The PDK used here is IHP SG13G2 with a modified .lib file: the timing, capacitance and power values were changed, while the .lef, .gds and wire RC files are unchanged. All results below are for the modified .lib, and differ from what the original PDK gives.

$ cat config.mk
export PLATFORM = ihp-sg13g2
export DESIGN_NAME = vc_req_to_port_req
export DESIGN_NICKNAME = d
export VERILOG_FILES = /design/src/rtl/vc_req_to_port_req.sv
export SDC_FILE = /design/constraint.sdc
export NUM_CORES = 1
export LEC_CHECK = 0
export BUFFER_PORTS_ARGS = -buffer_cell sg13g2_buf_2
export CORE_MARGIN = 20
export CORE_UTILIZATION = 40
export CTS_CLUSTER_DIAMETER = 60
export DETAILED_ROUTE_END_ITERATION = 16
export LIB_FILES = /design/modified/sg13g2_stdcell_typ_1p20V_25C.lib
export PLACE_DENSITY = 0.77
export SYNTH_ARGS = -nofsm -noshare
export SYNTH_HDL_FRONTEND = slang
export SYNTH_SLANG_ARGS = --single-unit
$ cat constraint.sdc
create_clock -name clk -period 1 [get_ports clk]
set_clock_uncertainty 0.05 [all_clocks]
set_input_delay 0.3 -clock clk [delete_from_list [all_inputs] [get_ports clk]]
set_output_delay 0.3 -clock clk [all_outputs]
set_load 0.01 [all_outputs]
$ cat src/rtl/vc_req_to_port_req.sv
// Folds per-VC allocator grants into per-port switch-allocator requests, all registered.
// Optional VC_GRANT_ONEHOT_CHECK_EN adds grant_err flagging multi-hot grant rows.
module vc_req_to_port_req #(
  parameter int unsigned NUM_PORTS = 5,
  parameter int unsigned NUM_VC    = 2,
  localparam int unsigned V        = NUM_PORTS * NUM_VC,
  localparam int unsigned PW       = $clog2(NUM_PORTS)
) (
  input  logic                         clk,
  input  logic                         rst_n,
  input  logic [V-1:0][V-1:0]          vc_grants,
  output logic [NUM_PORTS-1:0]         port_req [NUM_PORTS-1:0],
  output logic [V-1:0]                 vc_req_valid,
  output logic [V-1:0][PW-1:0]         vc_out_port
`ifdef VC_GRANT_ONEHOT_CHECK_EN
  ,
  output logic [V-1:0]                 grant_err
`endif
);

  logic [NUM_PORTS-1:0] port_req_d [NUM_PORTS-1:0];
  logic [V-1:0]         vc_req_valid_d;
  logic [V-1:0][PW-1:0] vc_out_port_d;

  always_comb begin
    for (int p = 0; p < NUM_PORTS; p++) begin
      port_req_d[p] = '0;
    end
    vc_req_valid_d = '0;
    vc_out_port_d  = '0;
    for (int v = 0; v < V; v++) begin
      vc_req_valid_d[v] = |vc_grants[v];
      // Scan downwards so the lowest set grant bit is the last one written.
      for (int o = V - 1; o >= 0; o--) begin
        if (vc_grants[v][o]) begin
          vc_out_port_d[v] = PW'(unsigned'(o) / NUM_VC);
        end
      end
      for (int o = 0; o < V; o++) begin
        if (vc_grants[v][o]) begin
          port_req_d[unsigned'(v) / NUM_VC][unsigned'(o) / NUM_VC] = 1'b1;
        end
      end
    end
  end

  always_ff @(posedge clk or negedge rst_n) begin
    if (!rst_n) begin
      for (int p = 0; p < NUM_PORTS; p++) begin
        port_req[p] <= '0;
      end
      vc_req_valid <= '0;
      vc_out_port  <= '0;
    end else begin
      for (int p = 0; p < NUM_PORTS; p++) begin
        port_req[p] <= port_req_d[p];
      end
      vc_req_valid <= vc_req_valid_d;
      vc_out_port  <= vc_out_port_d;
    end
  end

`ifdef VC_GRANT_ONEHOT_CHECK_EN
  logic [V-1:0] grant_err_d;

  always_comb begin
    grant_err_d = '0;
    for (int v = 0; v < V; v++) begin
      // x & (x-1) clears the lowest set bit; anything left means multi-hot.
      grant_err_d[v] = |(vc_grants[v] & (vc_grants[v] - V'(1)));
    end
  end

  always_ff @(posedge clk or negedge rst_n) begin
    if (!rst_n) begin
      grant_err <= '0;
    end else begin
      grant_err <= grant_err_d;
    end
  end
`endif

endmodule

$ cat ihp-sg13g2_excerpts/config.mk
# Some lines of ihp-sg13g2/config.mk
# The design's config.mk overrides what is set with ?=.
export DONT_USE_CELLS += \
sg13g2_lgcp_1 \
sg13g2_sighold \
sg13g2_slgcp_1 \
sg13g2_dfrbp_2
export IO_PLACER_V ?= Metal2
export IO_PLACER_H ?= Metal3
export MIN_ROUTING_LAYER    ?= Metal2
export MAX_ROUTING_LAYER    ?= Metal5
$ cat ihp-sg13g2_excerpts/tech.lef
# Some lines of ihp-sg13g2/lef/sg13g2_tech.lef
LAYER Metal2
  TYPE ROUTING ;
  DIRECTION VERTICAL ;
  PITCH 0.48 ;
  WIDTH 0.20 ;
END Metal2
LAYER Metal3
  TYPE ROUTING ;
  DIRECTION HORIZONTAL ;
  PITCH 0.42 ;
  WIDTH 0.20 ;
END Metal3
LAYER Metal4
  TYPE ROUTING ;
  DIRECTION VERTICAL ;
  PITCH 0.48 ;
  WIDTH 0.20 ;
END Metal4
LAYER Metal5
  TYPE ROUTING ;
  DIRECTION HORIZONTAL ;
  PITCH 0.42 ;
  WIDTH 0.20 ;
END Metal5
# Some lines of ihp-sg13g2/lef/sg13g2_stdcell.lef
SITE CoreSite
  CLASS CORE ;
  SIZE 0.48 BY 3.78 ;
END CoreSite
$ cat ihp-sg13g2_excerpts/setRC.tcl
# Some lines of ihp-sg13g2/setRC.tcl
# kohm/um and pF/um, for estimates until the routed wires are extracted.
set_layer_rc -layer Metal2 -resistance 2.53519E-03 -capacitance 1.69121E-04
set_layer_rc -layer Metal3 -resistance 1.54329E-03 -capacitance 1.82832E-04
set_layer_rc -layer Metal4 -resistance 6.31424E-04 -capacitance 1.66454E-04
set_layer_rc -layer Metal5 -resistance 6.84051E-04 -capacitance 8.57431E-05
set_wire_rc -signal -resistance 2.07259E-03 -capacitance 1.73072E-04
set_wire_rc -clock -resistance 2.48603E-03 -capacitance 1.44812E-04
$ cat ihp-sg13g2_excerpts/modified/cells.lib
/* modified .lib (not the original values) */
/* Excerpt of the modified library that the flow read. Cells: for some kinds of gate, the type with
   the most instances after synthesis (run 1). Some cells of the worst setup path after layout (run
   1) are included. Some of that path's arcs have their delay table, with only the index points near
   the path's slews and loads. The other tables are samples, cut to their first index points.
   Everything else is left out. */
/* /design/modified/sg13g2_stdcell_typ_1p20V_25C.lib (modified) */
library (sg13g2_stdcell_typ_1p20V_25C) {
  delay_model : table_lookup;
  capacitive_load_unit (1,pf);
  leakage_power_unit : "1pW";
  time_unit : "1ns";
  voltage_unit : "1V";
  nom_voltage : 1.2;
  power_lut_template (POWER_7x7ds1) {
    variable_1 : input_transition_time;
    variable_2 : total_output_net_capacitance;
  }
  lu_table_template (TIMING_DELAY_7x7ds1) {
    variable_1 : input_net_transition;
    variable_2 : total_output_net_capacitance;
  }
  power_lut_template (passive_POWER_7x1ds1) {
    variable_1 : input_transition_time;
  }
  cell (sg13g2_a21oi_1) {
    area : 9.072;
    cell_leakage_power : 81.2787;
    pin (Y) {
      direction : "output";
      function : "!((A1*A2)+B1)";
      timing () {
        related_pin : "A1";
        timing_sense : negative_unate;
        timing_type : combinational;
        cell_rise (TIMING_DELAY_7x7ds1) {
          index_1 ("0.0186, 0.0966, 0.174");
          index_2 ("0.001, 0.0234");
          values ( \
            "0.0797473, 0.303795", \
            "0.123501, 0.358975", \
            "0.147452, 0.405368" \
          );
        }
      }
    }
    pin (A1) {
      direction : "input";
      capacitance : 0.00286322;
    }
    pin (A2) {
      direction : "input";
      capacitance : 0.00289702;
    }
    pin (B1) {
      direction : "input";
      capacitance : 0.00273438;
    }
  }
  cell (sg13g2_buf_2) {
    area : 9.072;
    pin (X) {
      direction : "output";
      function : "A";
      timing () {
        related_pin : "A";
        timing_sense : positive_unate;
        timing_type : combinational;
        cell_rise (TIMING_DELAY_7x7ds1) {
          index_1 ("0.0186, 0.0966");
          index_2 ("0.001, 0.0468");
          values ( \
            "0.0549469, 0.123678", \
            "0.0916382, 0.161429" \
          );
        }
      }
    }
    pin (A) {
      direction : "input";
      capacitance : 0.0024621;
    }
  }
  cell (sg13g2_dfrbpq_1) {
    area : 48.9888;
    cell_leakage_power : 285.889;
    pin (Q) {
      direction : "output";
      function : "IQ";
      timing () {
        related_pin : "CLK";
        timing_sense : non_unate;
        timing_type : rising_edge;
        cell_rise (TIMING_DELAY_7x7ds1) {
          index_1 ("0.0186, 0.0966");
          index_2 ("0.001, 0.0234");
          values ( \
            "0.261041, 0.369999", \
            "0.323785, 0.433702" \
          );
        }
      }
    }
    pin (CLK) {
      direction : "input";
      capacitance : 0.00290816;
      internal_power () {
        rise_power (passive_POWER_7x1ds1) {
          index_1 ("0.0186, 0.0966, 0.174");
          values ( \
            "0.0166807, 0.0160974, 0.0161372" \
          );
        }
      }
    }
    pin (D) {
      direction : "input";
      capacitance : 0.0014906;
    }
    pin (RESET_B) {
      direction : "input";
      capacitance : 0.00534099;
    }
    ff (IQ,IQN) {
      clear : "RESET_B'";
      clocked_on : "CLK";
      next_state : "D";
    }
  }
  cell (sg13g2_nand2_1) {
    area : 7.2576;
    cell_leakage_power : 73.9335;
    pin (Y) {
      direction : "output";
      function : "!(A*B)";
      timing () {
        related_pin : "A";
        timing_sense : negative_unate;
        timing_type : combinational;
        cell_rise (TIMING_DELAY_7x7ds1) {
          index_1 ("0.0186, 0.0966");
          index_2 ("0.001, 0.0234, 0.039");
          values ( \
            "0.0324867, 0.12421, 0.186037", \
            "0.062499, 0.185204, 0.249236" \
          );
        }
      }
      internal_power () {
        related_pin : "B";
        rise_power (POWER_7x7ds1) {
          index_1 ("0.0186, 0.0966, 0.174");
          index_2 ("0.001, 0.0234, 0.039");
          values ( \
            "0.00287722, 0.00309485, 0.00305844", \
            "0.00265221, 0.00289405, 0.00290172", \
            "0.00282381, 0.0028031, 0.00285783" \
          );
        }
      }
    }
    pin (A) {
      direction : "input";
      capacitance : 0.00363627;
    }
    pin (B) {
      direction : "input";
      capacitance : 0.00375243;
    }
  }
  cell (sg13g2_nor2_1) {
    area : 7.2576;
    cell_leakage_power : 58.0465;
    pin (Y) {
      direction : "output";
      function : "!(A+B)";
      timing () {
        related_pin : "A";
        timing_sense : negative_unate;
        timing_type : combinational;
        cell_rise (TIMING_DELAY_7x7ds1) {
          index_1 ("0.0186, 0.0966");
          index_2 ("0.001, 0.0234, 0.039");
          values ( \
            "0.060405, 0.249, 0.378282", \
            "0.0944793, 0.293818, 0.423534" \
          );
        }
      }
      internal_power () {
        related_pin : "B";
        rise_power (POWER_7x7ds1) {
          index_1 ("0.0186, 0.0966");
          index_2 ("0.001, 0.0234, 0.039");
          values ( \
            "0.00236173, 0.00280347, 0.00280612", \
            "0.00227354, 0.00253567, 0.00257322" \
          );
        }
      }
    }
    pin (A) {
      direction : "input";
      capacitance : 0.00340556;
    }
    pin (B) {
      direction : "input";
      capacitance : 0.00326935;
    }
  }
  cell (sg13g2_o21ai_1) {
    area : 9.072;
    cell_leakage_power : 113.976;
    pin (Y) {
      direction : "output";
      function : "!((A1+A2)*B1)";
      timing () {
        related_pin : "A1";
        timing_sense : negative_unate;
        timing_type : combinational;
        cell_rise (TIMING_DELAY_7x7ds1) {
          index_1 ("0.0186, 0.0966");
          index_2 ("0.001, 0.0234, 0.039");
          values ( \
            "0.0594889, 0.199028, 0.294576", \
            "0.08486, 0.227868, 0.323668" \
          );
        }
      }
    }
    pin (A1) {
      direction : "input";
      capacitance : 0.00438302;
    }
    pin (A2) {
      direction : "input";
      capacitance : 0.00434278;
    }
    pin (B1) {
      direction : "input";
      capacitance : 0.00417252;
    }
  }
  cell (sg13g2_or2_1) {
    area : 9.072;
    cell_leakage_power : 74.6817;
    pin (X) {
      direction : "output";
      function : "(A+B)";
      timing () {
        related_pin : "A";
        timing_sense : positive_unate;
        timing_type : combinational;
        cell_rise (TIMING_DELAY_7x7ds1) {
          index_1 ("0.0186, 0.0966");
          index_2 ("0.001, 0.0234, 0.039");
          values ( \
            "0.0563667, 0.122341, 0.165774", \
            "0.0935304, 0.160028, 0.203514" \
          );
        }
      }
    }
    pin (A) {
      direction : "input";
      capacitance : 0.00234531;
    }
    pin (B) {
      direction : "input";
      capacitance : 0.00218226;
    }
  }
}
The following results are with the modified .lib, not the original.
---- Use of the excerpt's cells after synthesis (run 1) ----
instances and area
  cell                          count  area of all instances (um2)
  dfrbpq_1                      65     3184.3
  nor2_1                        40     290.3
  nand2_1                       25     181.4
  or2_1                         15     136.1
  a21oi_1                       10     90.7
  o21ai_1                       10     90.7
  types not in the excerpt (4)  45     689.5
  total                         210    4663.0

---- Worst setup path after layout (run 1), arc by arc ----
With extracted wires. A load is pins plus wire; the timer also models wire resistance, so a delay can differ from the table's value at that load.
start of the path
  path kind ............................... flip-flop to output port
  clock arrival at the launching flip-flop .. 0.3103 ns
arcs
  cell      timing arc  transitions  wire delay to the input (ns)  input slew (ns)  load capacitance (pF)  cell delay (ns)  arrival at the output (ns)
  dfrbpq_1  CLK->Q      rise->rise   0.0000                        0.0325           0.0090                 0.3110           0.6213
  buf_2     A->X        rise->rise   0.0001                        0.0771           0.0174                 0.1072           0.7285
at the end point
  data arrival time ....................... 0.7290 ns
  data required time ...................... 0.6500 ns
  setup slack ............................. -0.0790 ns

The following results are with the modified .lib, not the original.
==> flow_summary.toml, run 1 <==
[status]
status = "finished with violations"
violations = "max-fanout violations, negative setup slack"

[routing]
post_drt_via_cell_ratio = 4.954
detailroute.via_count = 2586
drtPass1Iterations = 4
ant_nets_after_route = 0
drt_wl_total_mm = 13.25
drc = 0
detailedRoute.firstIterationViolations = 137
detail_route.wl_per_cell_um = 25.39

[power]
power.internal_uw = 7308
total_switching_power_uw = 1020
power_switching_share_pct = 12.25
pwr-share-seq_pct = 61.7
powerDensity_nw_per_um2 = 1081
p_leak_uw = 0.1621
total_power_uw = 8329
clock_power_share_pct = 32.3
power_frac_comb_pct = 6.0
max-vdd-ir-drop_mv = 10.46

[grt]
grt_pass1_wl_mm = 19.30
grt_start_max_net_pins = 17
grt_use_total_pct = 8.306
first_global_vias = 2640
grt_antenna_before_repair = 0
global_route.overflow_total = 0

[synthesis]
main_combinational_cell_family_by_area_after_synthesis = "simple AND/OR/NAND/NOR gates"
syn_area_per_cell_um2 = 22.20
synthDominantCellAreaShare_pct = 68.29
register_bit_count_reported_by_yosys = 65
synth_flop_cell = "sg13g2_dfrbpq_1"
synth_top_area_cell = "sg13g2_dfrbpq_1"
post_synthesis_xor_xnor_area_fraction_pct = 0
synth_cells = 210
yosys.area_share.simple_pct = 27.82
portion_of_the_post_synthesis_area_used_by_sequential_elements_pct = 68.29
yosys-top-cells-count = "sg13g2_dfrbpq_1, sg13g2_nor2_1, sg13g2_nand2_1, sg13g2_nor4_2, sg13g2_or2_1"
synthesis_warnings = 1
synth_top_cells_by_area = "sg13g2_dfrbpq_1, sg13g2_nor4_2, sg13g2_nor2_1, sg13g2_nand2_1, sg13g2_or2_1"
post-synth-top-count-cell = "sg13g2_dfrbpq_1"
netlist_area_um2 = 4663
post_synthesis_compound_gate_area_fraction_pct = 3.891
synth.area.mux_share_pct = 0
synth_nets = 312
synthDistinctLibCells = 10

[layout]
final_nets = 611
area_growth_syn_to_layout_pct = 65.25
layout.cell_area.non_filler_um2 = 7706
num_antenna_cells = 0
fraction_of_layout_instances_using_a_drive_strength_above_1_pct = 45.02
num-fill-cells = 515
multi_input_area_um2 = 1479
regArea_um2 = 3184

[die]
initial_cell_density_of_the_core_pct = 42.49
dieArea_um2 = 21900
fp.coreArea_um2 = 10970
number_of_cell_rows = 27
dieWidth_um = 148.0
die_h_um = 148.0
tap-cell-count = 0
io-pin-count = 167

[worst_setup_path]
worst_path_largest_cell_delay_ns = 0.31
cp_cell_sequence = "buf_2"
cp_data_required_time_ns = 0.65
timing.critical_path.fanout_max = 1
crit_buf_inv = 1
crit_type = "reg2out"
critPathCaptureType = "primary output"
critical_path_arrival_ns = 0.73
slowest_stage = "sg13g2_dfrbpq_1"
crit_path_start_kind = "flop"
critPathTopFamily = "flip-flops"

[clock_network]
path_clk_slew_ns = 0.03
cts_setup_buffers = 0
ctsLongestPathBuffers = 2
clock_sinks = 65
ctsRootBufferMaster = "sg13g2_buf_4"
cts_inserted_buffers = 17
cts-htree-levels = 4
tritoncts_clock_tree = "done"

[sta]
setup_repair_after_global_routing_missed_its_margin = "true"
slew-limit-headroom_pct = 89.30
timing.setup.tns_ns = -2.294
worst_slack_ns = -0.07896
clock.fmax_ghz = 0.9268
setup_viol = 65
drv_fanout = 1
final_min_period_over_clock_period_pct = 107.9
worst-slew-pin-transition_ns = 0.2683
final_report_hold_violation_count = 0
finalCriticalPeriod_ns = 1.079
slew_violations = 0

[run]
timing.max_cap.violations = 0

[placement]
place_congestion = 0.6109
placement.cell_area_um2 = 7096
port_buffers = 166
dp_hpwl_mm = 11.35

[worst_hold_path]
timing.hold.worst.class = "in2reg"
[registers in the layout, indices dropped and copies added, names as in the netlist]
name	flops
vc_req_valid	10
port_req	25
vc_out_port	30
[power by group through the flow]
stage | clock network [uW] | registers, uW | logic [uW]
detailed placement | 0 | 5180 | 499
global placement | 0 | 5180 | 480
floorplan | 0 | 5200 | 76.6
finish | 2690 | 5140 | 501
global route | 2840 | 5140 | 543
CTS | 2730 | 5140 | 502
[final cells by class]
| cell class | count | area share (%) |
|---|---|---|
| multi-input cells | 145 | 19.19 |
| clock buffers | 32 | 7.911 |
| flip-flops and latches | 65 | 41.32 |
| repair buffers | 280 | 31.58 |
[kinds of logic after synthesis]
family and Yosys count:
AO/OA/AOI/OAI 20, AND/OR/NAND/NOR 125, flip-flops 65
[per-layer routing]
metal | vias up | global-route usage (%) | routed length [um]
Metal5 | - | 0 | 0
Metal4 | 0 | 0 | 428
Metal1 | 1393 | - | -
Metal2 | 1126 | 22.63 | 7519
Metal3 | 67 | 11.94 | 5302
[worst paths after layout]
kind	from	endpoint	slack, ns	cells past startpoint
max	port_req[1]	port_req[1]	-0.08	1
min	vc_grants[80]	vc_out_port[24]	0.19	3
max in group asynchronous	rst_n	port_req[13]	0.38	3
min in group asynchronous	rst_n	vc_out_port[23]	0.35	2
[placed cells by master, fill, tap and decap left out]
| master | synthesis | final |
|---|---|---|
| sg13g2_nor4_2 | 20 | 20 |
| sg13g2_nand2_1 | 25 | 25 |
| sg13g2_buf_1 | 0 | 97 |
| sg13g2_a21oi_1 | 10 | 10 |
| sg13g2_dfrbpq_1 | 65 | 65 |
| sg13g2_nor2b_1 | 10 | 10 |
| sg13g2_nor2_1 | 40 | 40 |
| sg13g2_buf_2 | 0 | 177 |
| sg13g2_or2_1 | 15 | 15 |
| sg13g2_or4_1 | 5 | 5 |
| sg13g2_nand3_1 | 10 | 10 |
| sg13g2_o21ai_1 | 10 | 10 |
| sg13g2_buf_8 | 0 | 20 |
| sg13g2_buf_4 | 0 | 18 |
[through the flow]
step / worst slack, ns / hold slack, ns / cells / utilization (%)
finish: -0.07896 / 0.1868 / 522 / 70.22
CTS: -0.09459 / 0.1699 / 522 / 70.22
floorplan: -0.01826 / 0.4006 / 210 / -
detailed placement: -0.2017 / 0.5050 / 490 / 64.67
global route: -0.1162 / 0.1726 / 522 / 70.22
global placement: -0.1687 / 0.5022 / 490 / 64.67
[tightest hold or removal path: stages]
cell	delay (ns)
sg13g2_buf_2	0.06
sg13g2_or2_1	0.07
sg13g2_a21oi_1	0.05
[what timing repair did]
item,in CTS,in global routing
pin swaps,0,0
resized for setup,0,0
endpoints found under the setup margin,65,65
hold buffers,0,0
hold endpoints to repair,0,0
Power figures use the tool's default switching activity.
==> inputs of run 2 (changes only) <==
- ABC_AREA: default -> 1
- CORE_ASPECT_RATIO: default -> 1.1
- CORE_UTILIZATION: 40 -> 41
- PLACE_DENSITY: 0.77 -> 0.78
The following results are with the modified .lib, not the original.
==> run 2 against run 1 <==
  * The flow still finishes with violations (max-fanout violations, negative setup slack)
  * Highest routed layer unchanged
  * Worst setup slack gained 0.012 ns
  * Global-route usage is 0.95 points lower
  * Critical path type unchanged
  * Final area is 4.0% lower
  * Sequential share of layout area up 1.7 points
  * Clock power barely moved
  * Combinational power down 4.6%
  * Non-clock buffer count is 56 lower
==> flow_summary.toml, run 2 <==
[synthesis]
synth_flop_cell = "sg13g2_dfrbpq_1"
main_combinational_cell_family_by_area_after_synthesis = "simple AND/OR/NAND/NOR gates"
portion_of_the_post_synthesis_area_used_by_sequential_elements_pct = 66.86
yosys.area_share.simple_pct = 27.24
synthDominantCellAreaShare_pct = 66.86
post_synthesis_compound_gate_area_fraction_pct = 3.619
syn_area_per_cell_um2 = 20.71
yosys-top-cells-count = "sg13g2_dfrbpq_1, sg13g2_nor2_2, sg13g2_nand2_1, sg13g2_inv_1, sg13g2_nand2_2"
synthDistinctLibCells = 12
synth_top_area_cell = "sg13g2_dfrbpq_1"
synthesis_warnings = 1
synth_nets = 332
post_synthesis_xor_xnor_area_fraction_pct = 0
synth_top_cells_by_area = "sg13g2_dfrbpq_1, sg13g2_nor2_2, sg13g2_nand2_2, sg13g2_nand2_1, sg13g2_nor3_2"
register_bit_count_reported_by_yosys = 65
synth_cells = 230
post-synth-top-count-cell = "sg13g2_dfrbpq_1"
netlist_area_um2 = 4763
synth.area.mux_share_pct = 0

[sta]
final_min_period_over_clock_period_pct = 106.7
finalCriticalPeriod_ns = 1.067
setup_viol = 65
final_report_hold_violation_count = 0
holdWs_ns = 0.2120
slew_violations = 0
worst_slack_ns = -0.06676
drv_fanout = 1
worst-slew-pin-transition_ns = 0.1758
setup_repair_after_global_routing_missed_its_margin = "true"
clock.fmax_ghz = 0.9374
slew-limit-headroom_pct = 92.99

[routing]
detailroute.via_count = 2272
ant_nets_after_route = 0
drt_wl_total_mm = 11.65
post_drt_via_cell_ratio = 4.675
detailedRoute.firstIterationViolations = 100
detail_route.wl_per_cell_um = 23.97
drc = 0
drtPass1Iterations = 4

[clock_network]
cts_inserted_buffers = 17
ctsRootBufferMaster = "sg13g2_buf_4"
cts_setup_buffers = 0
tritoncts_clock_tree = "done"
path_clk_slew_ns = 0.03
hold_buffers = 0
postCtsResizedCells = 0
cts-htree-levels = 4
ctsLongestPathBuffers = 2
clock_sinks = 65

[placement]
place_congestion = 0.5830
port_buffers = 166
placedCellCount = 454
dp_hpwl_mm = 10.02

[grt]
global_route.overflow_total = 0
globalRoutemetal3Util_pct = 10.06
grt_start_max_net_pins = 17
grt_pass1_wl_mm = 17.06
global_route.usage.metal2_pct = 20.48
grt_most_used_layer = "Metal2"
grt_use_total_pct = 7.360
grt_use_metal4_pct = 0
first_global_vias = 2346
grt_antenna_before_repair = 0

[power]
power.internal_uw = 7292
total_switching_power_uw = 1005
power_switching_share_pct = 12.11
powerDensity_nw_per_um2 = 1122
max-vdd-ir-drop_mv = 12.68
pwr-share-seq_pct = 61.9
power_frac_comb_pct = 5.8
p_leak_uw = 0.1833
clock_power_share_pct = 32.3

[die]
tap-cell-count = 0
number_of_cell_rows = 29
dieArea_um2 = 21850
initial_cell_density_of_the_core_pct = 42.50
fp.coreArea_um2 = 11210
dieWidth_um = 142.8
die_h_um = 153.0
io-pin-count = 167

[layout]
area_growth_syn_to_layout_pct = 55.28
leading_cell_type_in_the_layout_fill_and_taps_excluded = "sg13g2_buf_2"
largest_reg_flops = 30
num_antenna_cells = 0
fraction_of_layout_instances_using_a_drive_strength_above_1_pct = 57.20
stdcell_count = 486
reg.largest.list = "vc_out_port: 30 flops, port_req: 25 flops, vc_req_valid: 10 flops"
max_flop_register = "vc_out_port"
num-fill-cells = 534
final_nets = 575
most-common-layout-cells = "sg13g2_buf_2, sg13g2_dfrbpq_1, sg13g2_buf_1"

[worst_setup_path]
critical_path_arrival_ns = 0.72
cp_cell_sequence = "buf_2"
worst_path_largest_cell_delay_ns = 0.30
crit_type = "reg2out"
crit_buf_inv = 1
crit_path_start_kind = "flop"
critPathTopFamily = "flip-flops"
timing.critical_path.fanout_max = 1
cp_data_required_time_ns = 0.65
slowest_stage = "sg13g2_dfrbpq_1"
critPathCaptureType = "primary output"

[status]
violations = "max-fanout violations, negative setup slack"
status = "finished with violations"

[worst_hold_path]
timing.hold.worst.class = "in2reg"

[run]
timing.max_cap.violations = 0
run 2: tightest hold or removal path, cell delays in order:
cell,delay [ns]
sg13g2_buf_2,0.06
sg13g2_nor2_2,0.06
sg13g2_nand2_1,0.05
run 2: cell families (layout without fill, tap and decap cells):
group,count (synthesis),count (layout)
flops,65,65
simple gates,126,126
buf+inv,20,276
compound gates,19,19
run 2: per-stage QoR:
| step | total power (uW) | util, % | setup WS [ns] | setup TNS [ns] | cell area, um2 |
|---|---|---|---|---|---|
| finish | 8297 | 65.99 | -0.06676 | -2.245 | 7395 |
| global route | 8513 | 65.99 | -0.1315 | -5.569 | 7395 |
| CTS | 8360 | 65.99 | -0.09209 | -3.320 | 7395 |
| detailed placement | 5666 | 60.55 | -0.1138 | -1.429 | 6786 |
| global placement | 5655 | 60.55 | -0.05738 | -0.6633 | 6786 |
| floorplan | 5322 | - | 0.06049 | 0 | 4763 |
run 2: path summary, 6_finish.rpt:
check | startpoint | end | slack, ns | cells after the start
worst min-delay path | vc_grants[25] | port_req[7] | 0.21 | 3
max in group asynchronous | rst_n | port_req[6] | 0.37 | 3
worst max-delay path | port_req[6] | port_req[6] | -0.07 | 1
min in group asynchronous | rst_n | port_req[1] | 0.25 | 1
run 2: cell type report:
| cell class | count | area, um2 | area share (%) |
|---|---|---|---|
| Clock buffer | 32 | 609.6 | 8.243 |
| Inverter | 20 | 108.9 | 1.472 |
| Multi-Input combinational cell | 145 | 1470 | 19.87 |
| Sequential cell | 65 | 3184 | 43.06 |
| Timing Repair Buffer | 224 | 2023 | 27.36 |
run 2: power groups by stage:
stage / logic, uW / registers [uW] / clock network [uW]
2_1_floorplan: 123 / 5200 / 0
3_3_place_gp: 471 / 5180 / 0
3_5_place_dp: 482 / 5180 / 0
4_1_cts: 483 / 5140 / 2740
5_1_grt: 520 / 5140 / 2860
6_report: 478 / 5140 / 2680
run 2: routing by layer:
metal   routed length, um  share of wire, %  vias up
Metal1                  -                 -     1281
Metal2               7110                61      952
Metal3               4281                37       39
Metal4                256               2.2        0
Metal5                  0                 0        -
